<file path="config.mk">
export PLATFORM = asap7
export DESIGN_NAME = seq_ripple_borrow_subtractor
export DESIGN_NICKNAME = d
export VERILOG_FILES = /design/src/rtl/seq_ripple_borrow_subtractor_pkg.sv /design/src/rtl/seq_ripple_borrow_subtractor_borrow_cell.sv /design/src/rtl/seq_ripple_borrow_subtractor.sv
export SDC_FILE = /design/constraint.sdc
export NUM_CORES = 1
export LEC_CHECK = 0
export ABC_CLOCK_PERIOD_IN_PS = 740
export BUFFER_PORTS_ARGS = -buffer_cell BUFx2_ASAP7_75t_R
export CORE_MARGIN = 1.5
export CORE_UTILIZATION = 36
export CORNER = BC
export DETAILED_ROUTE_END_ITERATION = 8
export GPL_ROUTABILITY_DRIVEN = 0
export SYNTH_ARGS = -nofsm -noshare
export SYNTH_HDL_FRONTEND = slang
export SYNTH_HIERARCHICAL = 1
export SYNTH_MINIMUM_KEEP_SIZE = 0
export SYNTH_SLANG_ARGS = --single-unit
</file>
<file path="constraint.sdc">
# times in ps, capacitances in fF
create_clock -name CLK -period 740 [get_ports CLK]
set_input_delay 74 -clock CLK [delete_from_list [all_inputs] [get_ports CLK]]
set_output_delay 74 -clock CLK [all_outputs]
set_load 3 [all_outputs]
</file>
<file path="src/rtl/seq_ripple_borrow_subtractor_pkg.sv">
// Shared definitions for the sequential ripple-borrow subtractor.
//   state_t : FSM state encoding (IDLE / BUSY / DONE)
//   clog2   : ceiling log2, used to size the slice counter
package seq_ripple_borrow_subtractor_pkg;

    typedef enum logic [1:0] {
        ST_IDLE = 2'd0,
        ST_BUSY = 2'd1,
        ST_DONE = 2'd2
    } state_t;

    function automatic int unsigned clog2(input int unsigned v);
        int unsigned r;
        r = 0;
        while ((64'd1 << r) < 64'(v)) r++;
        return r;
    endfunction

endpackage

</file>
<file path="src/rtl/seq_ripple_borrow_subtractor_borrow_cell.sv">
// One-bit full subtractor: d = a - b - br_in, with borrow-out.
//   a, b    : operand bits
//   br_in   : borrow from the next-lower bit
//   d       : difference bit
//   br_out  : borrow into the next-higher bit
module borrow_cell (
    input  logic a,
    input  logic b,
    input  logic br_in,
    output logic d,
    output logic br_out
);

    assign d      = a ^ b ^ br_in;
    assign br_out = (~a & b) | (~(a ^ b) & br_in);

endmodule

</file>
<file path="src/rtl/seq_ripple_borrow_subtractor.sv">
// Multi-cycle ripple-borrow subtractor: diff = A - B - bin over bw bits,
// one chunk-bit slice per clock (LSB slice first), borrow registered between
// slices. Valid/ready handshake on input and output.
//   CLK, RESET            : clock, asynchronous active-high reset
//   A, B, bin, in_valid   : operands, accepted when in_valid && in_ready
//   in_ready              : high in IDLE while RESET is low
//   diff, bout, ovf       : result, unsigned borrow-out, signed overflow
//   out_valid, out_ready  : result handshake; result held until accepted
module seq_ripple_borrow_subtractor
    import seq_ripple_borrow_subtractor_pkg::*;
#(
    parameter int unsigned bw    = 32,
    parameter int unsigned chunk = 8
) (
    input  logic          CLK,
    input  logic          RESET,
    input  logic [bw-1:0] A,
    input  logic [bw-1:0] B,
    input  logic          bin,
    input  logic          in_valid,
    output logic          in_ready,
    output logic [bw-1:0] diff,
    output logic          bout,
    output logic          ovf,
    output logic          out_valid,
    input  logic          out_ready
);

    localparam int unsigned NCH = bw / chunk;
    localparam int unsigned CW  = (NCH > 1) ? clog2(NCH) : 1;

    state_t           r_state;
    state_t           w_state_nxt;
    logic [CW-1:0]    r_cnt;
    logic [chunk-1:0] r_a_sl [NCH];
    logic [chunk-1:0] r_b_sl [NCH];
    logic [chunk-1:0] r_d_sl [NCH];
    logic [chunk-1:0] w_a_in [NCH];
    logic [chunk-1:0] w_b_in [NCH];
    logic             r_br;
    logic             r_bout;
    logic             r_ovf;
    logic             r_out_valid;
    logic [chunk-1:0] w_a;
    logic [chunk-1:0] w_b;
    logic [chunk-1:0] w_d;
    logic [chunk:0]   w_br;
    logic             w_last;

    // Operands and result are kept as slice arrays so the active slice is a
    // plain array index and each result slice is written in place.
    for (genvar g = 0; g < NCH; g++) begin : g_slice
        assign w_a_in[g]               = A[g*chunk +: chunk];
        assign w_b_in[g]               = B[g*chunk +: chunk];
        assign diff[g*chunk +: chunk]  = r_d_sl[g];
    end

    assign w_a    = r_a_sl[r_cnt];
    assign w_b    = r_b_sl[r_cnt];
    assign w_br[0] = r_br;
    assign w_last = (r_cnt == CW'(NCH - 1));

    for (genvar i = 0; i < chunk; i++) begin : g_cell
        borrow_cell u_cell (
            .a      (w_a[i]),
            .b      (w_b[i]),
            .br_in  (w_br[i]),
            .d      (w_d[i]),
            .br_out (w_br[i+1])
        );
    end

    always_ff @(posedge CLK or posedge RESET) begin
        if (RESET) r_state <= ST_IDLE;
        else       r_state <= w_state_nxt;
    end

    always_comb begin
        w_state_nxt = r_state;
        case (r_state)
            ST_IDLE: if (in_valid)  w_state_nxt = ST_BUSY;
            ST_BUSY: if (w_last)    w_state_nxt = ST_DONE;
            ST_DONE: if (out_ready) w_state_nxt = ST_IDLE;
            default:                w_state_nxt = ST_IDLE;
        endcase
    end

    always_ff @(posedge CLK or posedge RESET) begin
        if (RESET) begin
            r_cnt       <= '0;
            r_a_sl      <= '{default: '0};
            r_b_sl      <= '{default: '0};
            r_d_sl      <= '{default: '0};
            r_br        <= 1'b0;
            r_bout      <= 1'b0;
            r_ovf       <= 1'b0;
            r_out_valid <= 1'b0;
        end else begin
            case (r_state)
                ST_IDLE: begin
                    if (in_valid) begin
                        r_a_sl <= w_a_in;
                        r_b_sl <= w_b_in;
                        r_br   <= bin;
                        r_cnt  <= '0;
                    end
                end
                ST_BUSY: begin
                    r_d_sl[r_cnt] <= w_d;
                    r_br          <= w_br[chunk];
                    if (w_last) begin
                        r_cnt       <= '0;
                        r_bout      <= w_br[chunk];
                        // Signed overflow: borrow into MSB differs from borrow out.
                        r_ovf       <= w_br[chunk-1] ^ w_br[chunk];
                        r_out_valid <= 1'b1;
                    end else begin
                        r_cnt <= r_cnt + 1'b1;
                    end
                end
                ST_DONE: begin
                    if (out_ready) r_out_valid <= 1'b0;
                end
                default: ;
            endcase
        end
    end

    assign in_ready  = (r_state == ST_IDLE) && !RESET;
    assign bout      = r_bout;
    assign ovf       = r_ovf;
    assign out_valid = r_out_valid;

endmodule

</file>
==> flow_summary_export.csv, run 1 <==
group,metric,value,unit
status,status,"complete, but fails checks",
status,failed_checks,"max-slew violations",
clock_tree,clock_latency,51,ps
synthesis,synthesized_area_fraction_occupied_by_ao_oa_aoi_and_oai_cells,21.5,%
sta,timing.final.hold_violations,0,
hold_path,min_to,"r_a_sl[12]",
final_layout,finalNetCount,784,
grt,grt_pass1_vias,4779,
sta,timing.max_slew.rel_slack,-7.92,%
synthesis,syn_inst,520,
worst_setup_path,critical_path_class,"flop to flop",
grt,grt_m2_usage,14.8,%
power,vdd_drop_max,5.27,mV
grt,global_route.peak_usage_layer,"M2",
synthesis,synthesis.yosys.warnings,40,
drt,vias_per_cell,6.39,
drt,finalWirelength,1670,um
worst_setup_path,worstSetupStartpointType,"flop",
grt,globalRouteTotalUtil,6.39,%
synthesis,synthesis.area,77.7,um^2
hold_path,min-delay-start,"A[20]",
drt,wl_m4,123,um
grt,remaining_overflow_grt,0,
drt,detail_route.first_pass.iterations,3,
clock_tree,worst_setup_hold_path_clk_slew,23,ps
final_layout,area_added_between_synthesis_and_finish,18.2,%
clock_tree,cts_tree,"done",
synthesis,synth_fa_ha_area_share,2.10,%
final_layout,diodes,0,
power,power.density,16000,nW/um^2
clock_tree,clock_tree.htree_level_count,3,
clock_tree,cts.repair.resized,0,
worst_setup_path,worst_r2r_endpoint,"diff[7]",
worst_setup_path,critPathArrivalTime,592,ps
drt,detail_route.wl_per_cell,2.04,um
floorplanning,dieArea,313,um^2
drt,wire_length_on_m2,682,um
sta,finalCritPeriodShare,73.6,%
floorplanning,dieWidth,17.7,um
sta,final.min_clock_period,545,ps
drt,detail_route.iter0.violations,129,
final_layout,finish.utilization,43.8,%
hold_path,number_of_cells_on_the_worst_hold_path,2,
worst_setup_path,timing.critical_path.cells,"INVx4 > OA211x2 > AO21x1 > FAx1 > INVx3 > FAx1 > INVx3 > FAx1 > INVx3 > FAx1 > INVx3 > FAx1 > INVx3 > FAx1 > INVx3 > FAx1 > INVx3 > FAx1 > OR4x1 > OA21x2",
worst_setup_path,worst_path_largest_cell_delay,113,ps
synthesis,combinational_family_with_the_most_area_after_synthesis,"compound AO/OA/AOI/OAI gates",
drt,via_count,5227,
synthesis,synth_cell_type_count,30,
clock_tree,cts-buffers-inserted,9,
floorplanning,initial_core_util,37.1,%
final_layout,drive_gt1_share,39.3,%
drt,m3WireLength,789,um
drt,count_of_antenna_violating_nets_left_after_detailed_routing,0,
sta,worstMarginPinSlew,345,ps
sta,final.setup.tns,0,ps
worst_setup_path,cpMaxStageDelayCell,"DFFASRHQNx1_ASAP7_75t_R",
clock_tree,cts-root-buf,"BUFx4_ASAP7_75t_R",
synthesis,synth-seq-cells,104,
worst_setup_path,minimum_setup_slack_among_reg_to_reg_paths,195,ps
drt,drc_violations,0,
hold_path,hp-class,"primary input to flop",
run,max_cap_viol_count,0,
power,power_leakage,43.6,nW
sta,fmax,1.83,GHz
synthesis,synth-seq-area-share,50.8,%
grt,use_m3,12.1,%
clock_tree,cts_buffer_depth,2,
floorplanning,fp-row-count,53,
sta,fin_worst_skew,4.38,ps
clock_tree,ctsHoldBuffers,0,
grt,groute.layer.m4.usage,2.06,%
grt,grt_max_degree,129,
place,dp.final_hpwl,1200,um
worst_setup_path,cp_data_required_time,787,ps
worst_setup_path,critPathMaxFanout,28,
sta,setup_viol,0,
worst_setup_path,ff2ff_path_depth,20,
worst_setup_path,cpMostUsedCell,"FAx1_ASAP7_75t_R",
floorplanning,floorplan.io_pins,105,
worst_setup_path,worst_setup_path_end_kind,"flop",
synthesis,synth-simple-area-share,16.1,%
grt,grt_pass1_wl,2580,um
clock_tree,postCtsSetupBuffers,0,
sta,final_number_of_max_transition_violations,32,
place,io_buffer_count,104,
synthesis,synthesized_area_divided_by_synthesized_cell_count,0.149,um^2
floorplanning,die_boundary_height,17.7,um
synthesis,xor_xnor_share_of_the_synthesized_area,0.207,%
clock_tree,cts_num_sinks,104,
worst_setup_path,worstReg2RegStart,"r_cnt[1]",
floorplanning,core_area,209,um^2
sta,grt_setup_unrepaired,"no",
==> metal layers <==
layer	share of wire (%)	vias up
M1	-	1940
M4	7.4	66
M3	47	253
M5	4.2	0
M2	41	2968
M7	0	-
M6	0	0
==> flip-flops by register name, summed over array words and instances (netlist names) <==
register / cells
diff: 32
r_a_sl: 32
r_b_sl: 32
r_cnt: 2
r_state: 2
bout: 1
out_valid: 1
ovf: 1
r_br: 1
==> worst max-delay path by stage <==
stage,start,end,slack (ps),cells past startpoint
2_1_floorplan,r_cnt[0],diff[23],299,23
3_3_place_gp,r_cnt[1],diff[23],216,20
3_5_place_dp,r_cnt[1],diff[7],203,20
4_1_cts,r_cnt[1],diff[7],199,20
5_1_grt,r_cnt[1],diff[7],174,20
6_report,r_cnt[1],diff[7],195,20
==> cells in the final DEF (no fill, tap or decap) <==
cell type and count:
AO221x1_ASAP7_75t_R 1, AO21x1_ASAP7_75t_R 28, NOR2x2_ASAP7_75t_R 1, DFFASRHQNx1_ASAP7_75t_R 104, INVx5_ASAP7_75t_R 1, AO22x1_ASAP7_75t_R 1
NAND2x1_ASAP7_75t_R 83, BUFx8_ASAP7_75t_R 2, AND2x2_ASAP7_75t_R 1, INVx2_ASAP7_75t_R 2, OR4x1_ASAP7_75t_R 16, NAND3x2_ASAP7_75t_R 1
INVx4_ASAP7_75t_R 3, NAND2x2_ASAP7_75t_R 1, BUFx4_ASAP7_75t_R 9, OR2x2_ASAP7_75t_R 17, INVx3_ASAP7_75t_R 16, OA211x2_ASAP7_75t_R 16
BUFx12_ASAP7_75t_R 1, INVx1_ASAP7_75t_R 54, XOR2x2_ASAP7_75t_R 1, BUFx6f_ASAP7_75t_R 2, BUFx2_ASAP7_75t_R 105, AND4x2_ASAP7_75t_R 2
FAx1_ASAP7_75t_R 8, OR3x1_ASAP7_75t_R 9, OAI21x1_ASAP7_75t_R 18, NOR3x1_ASAP7_75t_R 1, BUFx3_ASAP7_75t_R 1, AND3x1_ASAP7_75t_R 4
TIEHIx1_ASAP7_75t_R 104, OA21x2_ASAP7_75t_R 98, NOR2x1_ASAP7_75t_R 1
==> area by class of cell <==
class | count | area (um^2)
clock inverter | 3 | 0.277
tie | 104 | 4.55
fill | 1122 | 118
multi-input combinational | 308 | 31.2
inverter | 73 | 3.73
sequential | 104 | 39.4
clock buffer | 13 | 1.57
timing repair buffer | 107 | 7.96
tap | 106 | 3.09
==> synthesized netlist by cell type <==
| master | number | share of area [%] |
|---|---|---|
| INVx1_ASAP7_75t_R | 55 | 3.1 |
| BUFx4f_ASAP7_75t_R | 8 | 1.2 |
| AND2x2_ASAP7_75t_R | 1 | 0.11 |
| NAND2x1_ASAP7_75t_R | 83 | 9.4 |
| INVx3_ASAP7_75t_R | 16 | 1.5 |
| NAND3x1_ASAP7_75t_R | 1 | 0.21 |
| OA211x2_ASAP7_75t_R | 16 | 2.4 |
| BUFx3_ASAP7_75t_R | 12 | 1.4 |
| XOR2x2_ASAP7_75t_R | 1 | 0.21 |
| OAI21x1_ASAP7_75t_R | 18 | 2.7 |
| BUFx6f_ASAP7_75t_R | 6 | 1.1 |
| NOR3x1_ASAP7_75t_R | 1 | 0.21 |
| AO22x1_ASAP7_75t_R | 1 | 0.17 |
| OR3x1_ASAP7_75t_R | 9 | 1.0 |
| OR2x2_ASAP7_75t_R | 17 | 1.9 |
| BUFx2_ASAP7_75t_R | 8 | 0.75 |
| INVx4_ASAP7_75t_R | 1 | 0.11 |
| NAND2x2_ASAP7_75t_R | 1 | 0.19 |
| NOR2x2_ASAP7_75t_R | 1 | 0.19 |
| OR4x1_ASAP7_75t_R | 16 | 2.1 |
| AND4x2_ASAP7_75t_R | 2 | 0.30 |
| INVx2_ASAP7_75t_R | 1 | 0.075 |
| TIEHIx1_ASAP7_75t_R | 1 | 0.056 |
| FAx1_ASAP7_75t_R | 8 | 2.1 |
| OA21x2_ASAP7_75t_R | 98 | 13 |
| DFFASRHQNx1_ASAP7_75t_R | 104 | 51 |
| AND3x1_ASAP7_75t_R | 4 | 0.45 |
| AO21x1_ASAP7_75t_R | 28 | 3.2 |
| AO221x1_ASAP7_75t_R | 1 | 0.19 |
| NOR2x1_ASAP7_75t_R | 1 | 0.11 |
==> per-stage QoR <==
step	hold slack (ps)	cells	cell area (um^2)	total power, W	setup WS [ps]
after floorplan	36.9	623	82.2	0.00123	299
after global placement	39.0	802	89.9	0.00134	216
after detailed placement	39.6	802	89.9	0.00135	203
after CTS	33.2	818	91.8	0.00147	199
after global routing	31.2	818	91.8	0.00152	174
final	34.9	818	91.8	0.00147	195
==> worst max-delay path: cells and delay by family, from the launching register on <==
family                     cells  cell delay (ps)
AOI/OAI and AO/OA              3               74
adders and majority gates      8              217
buffers and inverters          8               89
DFF                            1              113
and+or+nand+nor                1               35
==> where the power goes <==
| group | total [W] | internal [W] | switching (W) |
|---|---|---|---|
| registers | 0.000468 | 0.000380 | 0.0000884 |
| logic | 0.000872 | 0.000416 | 0.000456 |
| clock network | 0.000126 | 0.0000550 | 0.0000714 |
| total | 0.00147 | 0.000851 | 0.000616 |
==> cell families after synthesis <==
group | Yosys count
other | 1
AND/OR/NAND/NOR | 137
buffers and inverters | 107
flip-flops | 104
adder cells (fa/ha/maj) | 8
AO/OA/AOI/OAI | 162
XOR/XNOR | 1
(Power assumes the default switching activity.)
==> run 2, diff against run 1 <==
ABC_CLOCK_PERIOD_IN_PS = 556   (was 740)
clock period = 556 ps   (was 740 ps; I/O delays follow)
==> flow_summary_export.csv, run 2 (synthesis gave the netlist of run 1 again) <==
group,metric,value,unit
drt,detail_route.iter0.violations,124,
place,preCtsSetupSlack,66.5,ps
worst_setup_path,critPathTopFamily,"adder cells",
hold_path,min-delay-start,"A[28]",
sta,grt_setup_unrepaired,"no",
drt,via_count,5315,
power,total_power,0.00194,W
hold_path,number_of_cells_on_the_worst_hold_path,2,
sta,setup_viol,0,
clock_tree,clock_latency,50,ps
worst_setup_path,critPathMaxFanout,36,
clock_tree,cts_buffer_depth,2,
power,clock_power_share,8.1,%
clock_tree,worst_setup_hold_path_clk_slew,23,ps
clock_tree,cts_tree,"done",
sta,timing.max_slew.rel_slack,44.5,%
grt,grt_max_degree,75,
worst_setup_path,ff2ff_path_depth,22,
worst_setup_path,worstSetupStartpointType,"flop",
drt,drc_violations,0,
final_layout,drive_gt1_share,39.7,%
grt,grt_pass1_vias,4917,
power,power.density,21100,nW/um^2
sta,finalCritPeriodShare,90.5,%
power,vdd_drop_max,5.96,mV
clock_tree,postCtsSetupBuffers,0,
floorplanning,fp-row-count,53,
sta,worstMarginPinSlew,178,ps
worst_setup_path,worst_setup_path_end_kind,"flop",
power,power_leakage,43.7,nW
drt,count_of_antenna_violating_nets_left_after_detailed_routing,0,
floorplanning,dieArea,313,um^2
power,intPower,0.00111,W
sta,timing.final.hold_violations,0,
status,status,"finished, final reports clean",
floorplanning,floorplan.io_pins,105,
worst_setup_path,cpMaxStageDelayCell,"DFFASRHQNx1_ASAP7_75t_R",
final_layout,area_added_between_synthesis_and_finish,18.6,%
drt,detail_route.first_pass.iterations,3,
sta,final.setup.tns,0,ps
floorplanning,dieWidth,17.7,um
grt,remaining_overflow_grt,0,
sta,final_number_of_max_transition_violations,0,
worst_setup_path,timing.critical_path.cells,"BUFx6f > OR2x2 > OAI21x1 > AO21x1 > INVx3 > FAx1 > INVx3 > FAx1 > INVx3 > FAx1 > INVx3 > FAx1 > INVx3 > FAx1 > INVx3 > FAx1 > INVx3 > FAx1 > INVx3 > FAx1 > OR4x1 > OA21x2",
hold_path,min_to,"r_a_sl[4]",
clock_tree,cts_num_sinks,104,
final_layout,fillers,1112,
drt,vias_per_cell,6.47,
worst_setup_path,minimum_setup_slack_among_reg_to_reg_paths,53,ps
sta,fmax,1.99,GHz
grt,grt_pass1_wl,2670,um
final_layout,diodes,0,
worst_setup_path,critical_path_class,"flop to flop",
worst_setup_path,cp_data_required_time,603,ps
sta,fin_worst_skew,3.99,ps
clock_tree,ctsHoldBuffers,0,
hold_path,hp-class,"primary input to flop",
final_layout,final_area,92.1,um^2
worst_setup_path,worstReg2RegStart,"r_cnt[0]",
drt,finalWirelength,1670,um
place,io_buffer_count,104,
worst_setup_path,critPathArrivalTime,550,ps
sta,hold-worst-slack,16.5,ps
final_layout,finalNetCount,788,
floorplanning,core_area,209,um^2
worst_setup_path,worst_path_largest_cell_delay,72,ps
worst_setup_path,critPathBufInv,9,
grt,globalRouteTotalUtil,6.53,%
clock_tree,cts.repair.resized,0,
final_layout,most-common-layout-cells,"104 x DFFASRHQNx1_ASAP7_75t_R, 104 x TIEHIx1_ASAP7_75t_R, 104 x BUFx2_ASAP7_75t_R, 98 x OA21x2_ASAP7_75t_R, 83 x NAND2x1_ASAP7_75t_R",
worst_setup_path,worst_r2r_endpoint,"diff[7]",
power,share_seq_of_total_power,31.9,%
drt,detail_route.wl_per_cell,2.04,um
sta,timing.final.ws_setup,53.0,ps
power,netSwitchingPower,0.000826,W
place,dpl_cell_area,90.2,um^2
sta,final.min_clock_period,503,ps
clock_tree,clock_tree.htree_level_count,3,
power,power.share.combinational,60.1,%
power,power_switching_share,42.6,%
place,dp.final_hpwl,1260,um
clock_tree,cts-root-buf,"BUFx4_ASAP7_75t_R",
run,max_cap_viol_count,0,
clock_tree,cts-buffers-inserted,9,
floorplanning,initial_core_util,37.1,%
floorplanning,die_boundary_height,17.7,um
==> run 2: changes by cell type in the layout (fill, tap and decap cells not counted), sizes merged <==
cell / previous run / this run
CKINVDC: 0 / 1
INV: 76 / 78
BUF: 120 / 121
==> run 2: final cells by class <==
| class | count | area, um^2 | area share, % |
|---|---|---|---|
| inverters | 73 | 3.73 | 4.05 |
| tie cells | 104 | 4.55 | 4.94 |
| clock inverters | 6 | 0.700 | 0.760 |
| repair buffers | 111 | 8.25 | 8.96 |
| clock buffers | 10 | 1.15 | 1.25 |
| flip-flops and latches | 104 | 39.4 | 42.8 |
| well taps | 106 | 3.09 | 3.36 |
| multi-input cells | 308 | 31.2 | 33.8 |
==> run 2: worst max-delay path by stage <==
stage	from	to	slack, ps	cells after the start
floorplan	r_cnt[0]	diff[23]	115	23
global placement	r_cnt[0]	diff[7]	77	22
detailed placement	r_cnt[0]	diff[23]	66	22
CTS	r_cnt[0]	diff[23]	62	22
global route	r_cnt[0]	diff[7]	34	22
finish	r_cnt[0]	diff[7]	53	22
==> run 2: per-layer routing <==
layer	vias up	GRT usage, %	wire, um
M1	1950	-	-
M2	2990	15.0	645
M3	306	12.4	799
M4	69	2.40	162
M5	0	2.25	65
M6	0	0	0
M7	-	0	0
==> run 2: power groups by stage <==
| stage | Clock (W) | Combinational, W | Sequential (W) |
|---|---|---|---|
| detailed placement | 0 | 0.00117 | 0.000627 |
| global route | 0.000165 | 0.00122 | 0.000627 |
| global placement | 0 | 0.00116 | 0.000627 |
| CTS | 0.000159 | 0.00117 | 0.000619 |
| finish | 0.000157 | 0.00116 | 0.000617 |
| floorplan | 0 | 0.00104 | 0.000598 |
==> run 2: through the flow <==
stage               instances  util [%]
floorplan                 623         -
global placement          806      43.1
detailed placement        806      43.1
CTS                       822      44.0
global route              822      44.0
finish                    822      44.0
==> run 3, diff against run 2 <==
CORE_UTILIZATION = 25   (was 36)
==> flow_summary_export.csv, run 3 (synthesis gave the netlist of run 1 again) <==
group,metric,value,unit
status,status,"finished, final reports clean",
clock_tree,ctsHoldBuffers,0,
worst_setup_path,critPathMaxFanout,55,
power,total_power,0.00193,W
place,io_buffer_count,104,
sta,timing.final.hold_violations,0,
grt,grt_pass1_vias,4721,
final_layout,layout_commonest_cell,"BUFx2_ASAP7_75t_R",
worst_setup_path,cp_data_required_time,603,ps
drt,via_count,5174,
sta,fin_worst_skew,5.00,ps
grt,groute.layer.m4.usage,1.97,%
sta,final_number_of_max_transition_violations,0,
clock_tree,postCtsSetupBuffers,0,
worst_setup_path,critPathArrivalTime,529,ps
worst_setup_path,critical_path_class,"flop to flop",
worst_setup_path,worst_setup_path_end_kind,"flop",
sta,setup_viol,0,
power,vdd_drop_max,6.71,mV
floorplanning,dieArea,425,um^2
sta,grt_setup_unrepaired,"no",
drt,count_of_antenna_violating_nets_left_after_detailed_routing,0,
floorplanning,fp-row-count,64,
clock_tree,cts-root-buf,"BUFx4_ASAP7_75t_R",
grt,globalRouteTotalUtil,5.16,%
sta,final.setup.tns,0,ps
sta,fmax,2.07,GHz
grt,global_route.peak_usage_layer,"M2",
grt,use_m3,9.36,%
final_layout,area_added_between_synthesis_and_finish,19.4,%
sta,worstMarginPinSlew,209,ps
power,power.density,20800,nW/um^2
sta,final.min_clock_period,482,ps
grt,grt_m2_usage,12.3,%
worst_setup_path,worstSetupStartpointType,"flop",
floorplanning,core_area,304,um^2
drt,vias_per_cell,6.14,
final_layout,drive_gt1_share,39.5,%
run,max_cap_viol_count,0,
final_layout,final-seq-area,39.4,um^2
hold_path,hp-class,"primary input to flop",
grt,grt_pass1_wl,2740,um
final_layout,diodes,0,
clock_tree,worst_setup_hold_path_clk_slew,25,ps
floorplanning,dieWidth,20.6,um
clock_tree,clock_tree.htree_level_count,3,
power,power_leakage,43.5,nW
clock_tree,cts_buffer_depth,2,
final_layout,most-common-layout-cells,"105 x BUFx2_ASAP7_75t_R, 104 x DFFASRHQNx1_ASAP7_75t_R, 104 x TIEHIx1_ASAP7_75t_R, 98 x OA21x2_ASAP7_75t_R, 83 x NAND2x1_ASAP7_75t_R",
sta,finalCritPeriodShare,86.7,%
final_layout,finish.utilization,30.5,%
clock_tree,cts-buffers-inserted,9,
final_layout,multi_input_area,31.2,um^2
grt,remaining_overflow_grt,0,
final_layout,fillers,1457,
clock_tree,cts.repair.resized,0,
clock_tree,cts_tree,"done",
place,dp.final_hpwl,1340,um
floorplanning,die_boundary_height,20.6,um
clock_tree,cts_num_sinks,104,
grt,grt_max_degree,63,
drt,detail_route.first_pass.iterations,3,
final_layout,stdcell_count,842,
floorplanning,floorplan.io_pins,105,
final_layout,finalNetCount,786,
drt,detail_route.iter0.violations,185,
place,dp.cells,826,
clock_tree,clock_latency,52,ps
drt,finalWirelength,1780,um
drt,detail_route.wl_per_cell,2.11,um
floorplanning,initial_core_util,25.5,%
sta,timing.max_slew.rel_slack,34.8,%
drt,drc_violations,0,
==> run 3: changes by cell type in the layout (fill, tap and decap cells not counted) <==
| cell | change |
|---|---|
| BUFx2_ASAP7_75t_R | +1 |
| BUFx12_ASAP7_75t_R | -1 |
| INVx4_ASAP7_75t_R | -1 |
| CKINVDCx5p33_ASAP7_75t_R | +1 |
| INVx3_ASAP7_75t_R | -3 |
| INVx5_ASAP7_75t_R | +3 |
| BUFx3_ASAP7_75t_R | -2 |
==> run 3: where the power goes <==
part	total, W	internal (W)	switching (W)
Clock	0.000155	0.0000505	0.000104
Combinational	0.00116	0.000544	0.000620
Sequential	0.000612	0.000506	0.000107
Total	0.00193	0.00110	0.000831
==> run 3: worst paths after layout <==
path,start,endpoint,slack (ps),depth (start not counted)
min in group asynchronous,RESET,diff[25],37,2
setup / recovery,r_cnt[0],diff[7],74,21
hold reg to reg,out_valid,out_valid,43,1
setup reg to reg,r_cnt[0],diff[7],74,21
hold / removal,B[31],r_b_sl[7],15,2
max in group asynchronous,RESET,r_b_sl[30],402,3
==> run 3: area by class of cell <==
class | instances | area share [%]
multi-input cells | 308 | 33.6
tie cells | 104 | 4.91
clock inverters | 6 | 1.10
repair buffers | 109 | 8.71
inverters | 73 | 4.03
clock buffers | 10 | 1.07
flip-flops and latches | 104 | 42.5
well taps | 128 | 4.03
==> run 3: per-layer routing <==
layer / up-vias / wire length (um)
M6: 0 / 0
M4: 63 / 166
M7: - / 0
M5: 0 / 78
M3: 286 / 800
M2: 2881 / 732
M1: 1944 / -
==> run 3: metrics by stage <==
step / hold WS [ps] / area, um^2 / worst slack (ps)
final: 15.0 / 92.7 / 73.9
after detailed placement: 41.7 / 90.7 / 86.0
after global routing: 10.8 / 92.7 / 59.4
after CTS: 13.3 / 92.7 / 82.4
after floorplan: 36.9 / 82.2 / 115
after global placement: 39.9 / 90.7 / 88.4
==> run 3: critical path: stages, from the launching register on <==
cell and delay [ps]:
DFFASRHQNx1_ASAP7_75t_R 50, BUFx6f_ASAP7_75t_R 29, OR2x2_ASAP7_75t_R 29, OAI21x1_ASAP7_75t_R 8
AO21x1_ASAP7_75t_R 22, FAx1_ASAP7_75t_R 25, INVx3_ASAP7_75t_R 8, FAx1_ASAP7_75t_R 22
INVx3_ASAP7_75t_R 8, FAx1_ASAP7_75t_R 22, INVx3_ASAP7_75t_R 8, FAx1_ASAP7_75t_R 22
INVx3_ASAP7_75t_R 8, FAx1_ASAP7_75t_R 22, INVx3_ASAP7_75t_R 8, FAx1_ASAP7_75t_R 22
INVx3_ASAP7_75t_R 8, FAx1_ASAP7_75t_R 22, INVx3_ASAP7_75t_R 10, FAx1_ASAP7_75t_R 57
OR4x1_ASAP7_75t_R 35, OA21x2_ASAP7_75t_R 14
